<file path="src/rtl/digit_sequence_checker_pkg.sv">
// Shared constants and types for the digit sequence checker: the 7-5-1-4-2-3-0-2-6
// target sequence, special codes and the classification of accepted codes.
package digit_seq_pkg;

   localparam int         SEQ_LEN    = 9;
   localparam int         PROG_W     = 4;
   localparam logic [3:0] CODE_BLANK = 4'd15;
   localparam logic [3:0] CODE_FIRST = 4'd7;

   typedef logic [3:0]        code_t;
   typedef logic [PROG_W-1:0] prog_t;

   typedef enum logic [1:0] {
      EV_BLANK,
      EV_ADVANCE,
      EV_MATCH,
      EV_MISS
   } event_t;

   // Expected code at each sequence position; out-of-range positions never match a digit.
   function automatic code_t seq_code(input prog_t idx);
      case (idx)
         4'd0:    return 4'd7;
         4'd1:    return 4'd5;
         4'd2:    return 4'd1;
         4'd3:    return 4'd4;
         4'd4:    return 4'd2;
         4'd5:    return 4'd3;
         4'd6:    return 4'd0;
         4'd7:    return 4'd2;
         4'd8:    return 4'd6;
         default: return CODE_BLANK;
      endcase
   endfunction

endpackage

</file>
<file path="src/rtl/digit_sequence_checker_code_change_detect.sv">
// Remembers the last accepted code and flags a new code whenever the bus value changes.
module code_change_detect
   import digit_seq_pkg::*;
(
   input  logic  clock,
   input  logic  reset,
   input  code_t digit_in,
   output logic  accept,
   output code_t code
);

   code_t last_code;

   assign accept = (digit_in != last_code);
   assign code   = digit_in;

   // Resetting to the blank code lets a digit held across reset be accepted right away.
   always_ff @(posedge clock or posedge reset) begin
      if (reset) begin
         last_code <= CODE_BLANK;
      end else if (accept) begin
         last_code <= digit_in;
      end
   end

endmodule

</file>
<file path="config.mk">
export PLATFORM = ihp-sg13g2
export DESIGN_NAME = code_change_detect
export DESIGN_NICKNAME = d
export VERILOG_FILES = /design/src/rtl/digit_sequence_checker_pkg.sv /design/src/rtl/digit_sequence_checker_code_change_detect.sv
export SDC_FILE = /design/constraint.sdc
export NUM_CORES = 1
export LEC_CHECK = 0
export ABC_AREA = 1
export BUFFER_PORTS_ARGS = -buffer_cell sg13g2_buf_2
export CAP_MARGIN = 20
export CELL_PAD_IN_SITES_DETAIL_PLACEMENT = 0
export CELL_PAD_IN_SITES_GLOBAL_PLACEMENT = 2
export CORE_AREA = 18 18 81 84
export CTS_CLUSTER_DIAMETER = 100
export DETAILED_ROUTE_END_ITERATION = 7
export DIE_AREA = 0 0 99 102
export HOLD_SLACK_MARGIN = 0.1
export MAX_ROUTING_LAYER = Metal4
export PLACE_DENSITY = 0.38
export SLEW_MARGIN = 25
export SYNTH_ARGS = -nofsm -noshare
export SYNTH_HDL_FRONTEND = slang
export SYNTH_SLANG_ARGS = --single-unit
</file>
<file path="constraint.sdc">
create_clock -name clock -period 0.9 [get_ports clock]
set_input_delay 0.27 -clock clock [delete_from_list [all_inputs] [get_ports clock]]
set_output_delay 0.27 -clock clock [all_outputs]
set_load 0.005 [all_outputs]
</file>
==> results of run 1 <==
## power breakdown
part | switching (uW) | internal (uW) | total, uW
Combinational | 16.2 | 37.3 | 53.6
Clock | 42.7 | 64.9 | 108
Sequential | 1.95 | 243 | 245
## repair_timing
action	CTS	global route
endpoints found under the setup margin	1	1
resized for setup	3	2
pin swaps	3	6
## cells in the mapped netlist
library cell and count:
inv_1 5, nor2_1 2, nand2_1 1, dfrbpq_1 4
buf_1 4, xnor2_1 4
## logic make-up (layout without fill, tap and decap cells)
group / Yosys count / after routing
XOR/XNOR: 4 / 4
buffers and inverters: 9 / 22
flip-flops: 4 / 4
AND/OR/NAND/NOR: 3 / 3
## worst max-delay path, stage by stage
cell and delay (ns):
buf_8 0.06, xnor2_1 0.08, nor2_1 0.07, nand2_1 0.06, buf_2 0.08
## path summary, 6_finish.rpt
kind	startpoint	cells past startpoint	slack, ns	endpoint
setup / recovery	digit_in[0]	5	0.009	accept
hold / removal	digit_in[3]	3	0.31	last_code[3]
max in group asynchronous	reset	2	0.46	last_code[0]
min in group asynchronous	reset	2	0.42	last_code[1]
## metal layers
metal / vias to the layer above / share of wire / GRT usage
Metal5: - / 0 / -
Metal4: 0 / 0 / 0
Metal3: 0 / 0.70 / 0.03010
Metal2: 59 / 0.30 / 0.01504
Metal1: 81 / - / -
## final cells by class
class / instances / share of cell area
multi-input combinational: 7 / 0.1507
inverter: 5 / 0.05137
sequential: 4 / 0.3699
clock buffer: 3 / 0.05137
timing repair buffer: 14 / 0.3767
## metrics by stage
| stage | hold WS (ns) | TNS (ns) |
|---|---|---|
| 6_report | 0.3076 | 0 |
| 3_3_place_gp | 0.4641 | -0.03974 |
| 4_1_cts | 0.3150 | -0.01342 |
| 2_1_floorplan | 0.3208 | 0 |
| 3_5_place_dp | 0.4680 | -0.02083 |
| 5_1_grt | 0.3011 | -0.05476 |
==> impl_metrics.env, run 1 <==
export IMPL_outcome="finished, final reports clean"
export IMPL_finalWirelength_um=652
export IMPL_final_common_cell="buf_2"
export IMPL_io_pins=11
export IMPL_routed_via_count=140
export IMPL_yosys_warnings=1
export IMPL_area_delta_synth_final_pct=59.56
export IMPL_wl_metal2_um=195
export IMPL_coreArea_mm2=0.004010
export IMPL_grt_max_degree=5
export IMPL_seqCellArea_um2=196.0
export IMPL_nets=41
export IMPL_h_tree_depth=1
export IMPL_port_buffers=10
export IMPL_start_util=0.08281
export IMPL_start_kind="input pin"
export IMPL_clk_pin_slew_ns=0.03
export IMPL_synthCells=20
export IMPL_fin_ws_ns=0.008504
export IMPL_cts_tree="built"
export IMPL_p_per_area_mw_per_mm2=767.4
export IMPL_ys_seq_area_frac=0.5902
export IMPL_drtPass1Iterations=2
export IMPL_synthSimpleGateAreaFrac=0.06557
export IMPL_final_hold_viol_count=0
export IMPL_ys_seq_elements=4
export IMPL_power_leakage_uw=0.2205
export IMPL_finalSetupViolCount=0
export IMPL_grt_overflow_total=0
export IMPL_reg_largest_list="last_code: 4 flops"
export IMPL_synth_fp_nets=26
export IMPL_layout_cells_non_filler=33
export IMPL_utilization=0.1321
export IMPL_hold_buffers=0
export IMPL_drv_fanout=0
export IMPL_grt_usage=0.01627
export IMPL_rsz0062_at_grt="true"
export IMPL_taps=0
export IMPL_wl_metal4_um=0
export IMPL_synthTopCellsByArea="dfrbpq_1, xnor2_1, buf_1"
export IMPL_synth_compound_area_frac=0
export IMPL_path_max_fanout=2
export IMPL_yosysTopAreaCell="dfrbpq_1"
export IMPL_place_hpwl_um=560.4
export IMPL_post_route_min_period_ns=0.8915
export IMPL_row_count=17
export IMPL_p_total_uw=406.6
export IMPL_drv_cap=0
export IMPL_holdCritPathClass="input pin to register"
export IMPL_synth_xor_area_frac=0.1749
export IMPL_grt_pass1_vias=178
export IMPL_fillers=300
export IMPL_largest_reg_flops=4
export IMPL_root_buffer="buf_2"
export IMPL_post_route_drc_count=0
export IMPL_clk_path_buf_depth=2
export IMPL_drv_slew=0
export IMPL_cts_setup_buffers=0
export IMPL_stdcell_area_um2=529.8
export IMPL_post_place_ws_ns=-0.02083
export IMPL_placed_cells=30
export IMPL_max_freq_ghz=1.122
export IMPL_viasPerCell=4.242
export IMPL_cp_end_kind="output pin"
export IMPL_final_cell_mix="buf_2, inv_1, xnor2_1, dfrbpq_1, buf_1"
export IMPL_gp_congestion=0.6371
export IMPL_crit_required_ns=0.63
export IMPL_synth_area_mux_share=0
export IMPL_wire_per_inst_um=19.76
export IMPL_slew_headroom=0.9544
export IMPL_antenna_left=0
export IMPL_dr_wl_metal3_um=456
export IMPL_drive_gt1_frac=0.3939
export IMPL_cts_sinks=4
export IMPL_multi_input_area_um2=79.83
export IMPL_drt_iter0_drc=9
export IMPL_post_route_period_util=0.9906
export IMPL_antenna_found_initial=0
export IMPL_syn_area_um2=332.0
export IMPL_synth_comb_area_leader="XOR/XNOR gates"
export IMPL_path_class="input pin to output pin"
export IMPL_cts_buffers_inserted=3
export IMPL_grt_pass1_wl_mm=1.058
export IMPL_synth_top_area_share=0.5902
export IMPL_syn_avg_cell_area_um2=16.60
export IMPL_chipWidth_um=99
export IMPL_die_h_um=102
export IMPL_top_register="last_code"
export IMPL_ir_worst_vdd_mv=2.138
export IMPL_tightest_slew_ns=0.1144
export IMPL_num_antenna_cells=0
export IMPL_die_area_mm2=0.01010
export IMPL_synth_distinct_cells=6
export IMPL_crit_arrival_ns=0.62
export IMPL_placed_area_um2=422.8
Power figures use the tool's default switching activity.
==> run 2: changes to the inputs <==
- ABC_AREA: 1 -> unset
- PLACE_DENSITY: 0.38 -> 0.37
==> run 2 against run 1 <==
The run now ends with negative setup slack unresolved. First-iteration DRC count fell by 44%. Worst hold slack barely moved. Cell area fell by 8.9%. Core utilization fell by 1.2 points. Cell count fell by 6.1%. Via count fell by 4.3%. Sequential power barely moved. Sequential share of layout area rose by 3.6 points. Clock power barely moved. Sequential cell count did not move. Fmax fell by 0.95%. Largest power group unchanged. Highest routed layer unchanged.
==> impl_metrics.env, run 2 <==
export IMPL_gp_congestion=0.6276
export IMPL_crit_required_ns=0.63
export IMPL_grt_pass1_wl_mm=1.015
export IMPL_wire_per_inst_um=23.19
export IMPL_rsz0062_at_grt="true"
export IMPL_synth_fp_nets=24
export IMPL_synthTopCellsByArea="dfrbpq_1, xor2_1, buf_1"
export IMPL_ys_seq_area_frac=0.6102
export IMPL_start_kind="input pin"
export IMPL_fin_ws_ns=-0.00003042
export IMPL_num_antenna_cells=0
export IMPL_antenna_left=0
export IMPL_ir_worst_vdd_mv=3.669
export IMPL_power_leakage_uw=0.2223
export IMPL_yosys_warnings=1
export IMPL_post_route_period_util=1.000
export IMPL_dr_wl_metal3_um=446
export IMPL_final_hold_viol_count=0
export IMPL_synthMostInstantiatedCell="inv_1"
export IMPL_drv_slew=0
export IMPL_start_util=0.08009
export IMPL_cp_end_kind="output pin"
export IMPL_top_register="last_code"
export IMPL_utilization=0.1204
export IMPL_wl_metal4_um=0
export IMPL_port_buffers=10
export IMPL_routed_via_count=134
export IMPL_tightest_slew_ns=0.1061
export IMPL_coreArea_mm2=0.004010
export IMPL_p_per_area_mw_per_mm2=830.2
export IMPL_post_place_ws_ns=-0.03867
export IMPL_grt_overflow_total=0
export IMPL_holdCritPathClass="input pin to register"
export IMPL_final_common_cell="buf_2"
export IMPL_placed_cells=28
export IMPL_ys_flop_type="dfrbpq_1"
export IMPL_final_cell_mix="buf_2, inv_1, xor2_1, dfrbpq_1, buf_1"
export IMPL_row_count=17
export IMPL_reg_largest_list="last_code: 4 flops"
export IMPL_grt_max_degree=5
export IMPL_cts_tree="built"
export IMPL_largest_reg_flops=4
export IMPL_io_pins=11
export IMPL_cts_setup_buffers=0
export IMPL_drv_fanout=0
export IMPL_die_h_um=102
export IMPL_path_class="input pin to output pin"
export IMPL_finalSetupViolCount=1
export IMPL_post_route_drc_count=0
export IMPL_finalWirelength_um=719
export IMPL_crit_arrival_ns=0.63
export IMPL_path_max_fanout=2
export IMPL_chipWidth_um=99
export IMPL_synthCells=18
export IMPL_synth_top_area_share=0.6102
export IMPL_drive_gt1_frac=0.4194
export IMPL_clk_path_buf_depth=2
export IMPL_violations="negative setup slack"
export IMPL_slew_headroom=0.9577
export IMPL_taps=0
export IMPL_clk_pin_slew_ns=0.03
export IMPL_root_buffer="buf_2"
export IMPL_post_route_min_period_ns=0.9000
export IMPL_nets=39
export IMPL_syn_area_um2=321.1
export IMPL_max_freq_ghz=1.111
export IMPL_crit_slowest_cell="xor2_1"
export IMPL_grt_pass1_vias=158
export IMPL_drv_cap=0
export IMPL_viasPerCell=4.323
export IMPL_grt_usage=0.01656
export IMPL_h_tree_depth=1
export IMPL_cts_sinks=4
export IMPL_antenna_found_initial=0
export IMPL_critical_path_max_stage_delay_ns=0.10
export IMPL_area_delta_synth_final_pct=50.28
export IMPL_cts_buffers_inserted=3
export IMPL_cp_cell_sequence="buf_2, xor2_1, nand4_1, buf_2"
export IMPL_ys_seq_elements=4
export IMPL_syn_avg_cell_area_um2=17.84
export IMPL_die_area_mm2=0.01010
export IMPL_synth_distinct_cells=5
export IMPL_layout_cells_non_filler=31
export IMPL_stdcell_area_um2=482.6
export IMPL_place_hpwl_um=613.9
export IMPL_placed_area_um2=411.9
export IMPL_drtPass1Iterations=2
export IMPL_drt_iter0_drc=5
export IMPL_wl_metal2_um=272
export IMPL_cpMostUsedCell="buf_2"
export IMPL_ys_top_cells_by_count="inv_1, buf_1, dfrbpq_1, xor2_1, nand4_1"
export IMPL_outcome="complete, but fails checks"
export IMPL_yosysTopAreaCell="dfrbpq_1"
[run 2: changes by cell type in the layout (fill, tap and decap cells not counted), sizes merged]
cell,previous run,this run
xor2,0,4
xnor2,4,0
nor2,2,0
nand4,0,1
nand2,1,0
[run 2: per-stage QoR]
| step | total power, uW | hold slack [ns] | setup TNS [ns] |
|---|---|---|---|
| after floorplan | 262.7 | 0.3208 | 0 |
| after global placement | 283.8 | 0.4678 | -0.04274 |
| after detailed placement | 284.0 | 0.4719 | -0.03867 |
| after CTS | 408.3 | 0.3026 | -0.01249 |
| after global routing | 423.0 | 0.2981 | -0.04709 |
| final | 400.7 | 0.3074 | -0.00003042 |
[run 2: final cells by class]
class	instances	area (um^2)
Timing Repair Buffer	14	163.3
Sequential cell	4	196.0
Multi-Input combinational cell	5	68.95
Inverter	5	27.22
Clock buffer	3	27.22
Fill cell	306	3527
[run 2: worst max-delay path, delay by kind of cell]
kind / cells / cell delay (ns)
buffers and inverters: 2 / 0.16
AND/OR/NAND/NOR: 1 / 0.10
XOR/XNOR: 1 / 0.10
[run 2: power breakdown]
part	internal, uW	switching (uW)	total [uW]
combinational	29.6	15.3	44.9
clock	65.0	45.7	111
sequential	243	1.82	245
total	338	62.8	401
[run 2: final timing paths]
| path | start | endpoint | cells after the start |
|---|---|---|---|
| hold / removal | digit_in[2] | last_code[2] | 3 |
| min in group asynchronous | reset | last_code[2] | 2 |
| setup / recovery | digit_in[1] | accept | 4 |
| max in group asynchronous | reset | last_code[3] | 2 |
[run 2: per-layer routing]
| metal | GRT usage | vias up | part of all wire |
|---|---|---|---|
| Metal5 | - | - | 0 |
| Metal4 | 0 | 0 | 0 |
| Metal3 | 0.02304 | 0 | 0.62 |
| Metal2 | 0.02492 | 57 | 0.38 |
| Metal1 | - | 77 | - |
[run 2: repair_timing]
item	CTS	global route
endpoints found under the setup margin	1	1
hold buffers	0	0
gates resized for setup	3	0
pin swaps	4	2
[run 2: cells by family (layout without fill, tap and decap cells)]
family | Yosys count | count (layout) | synth area share
xor gates and xnor gates | 4 | 4 | 0.1808
buffers and inverters | 9 | 22 | 0.1751
DFF | 4 | 4 | 0.6102
and+or+nand+nor | 1 | 1 | 0.03390
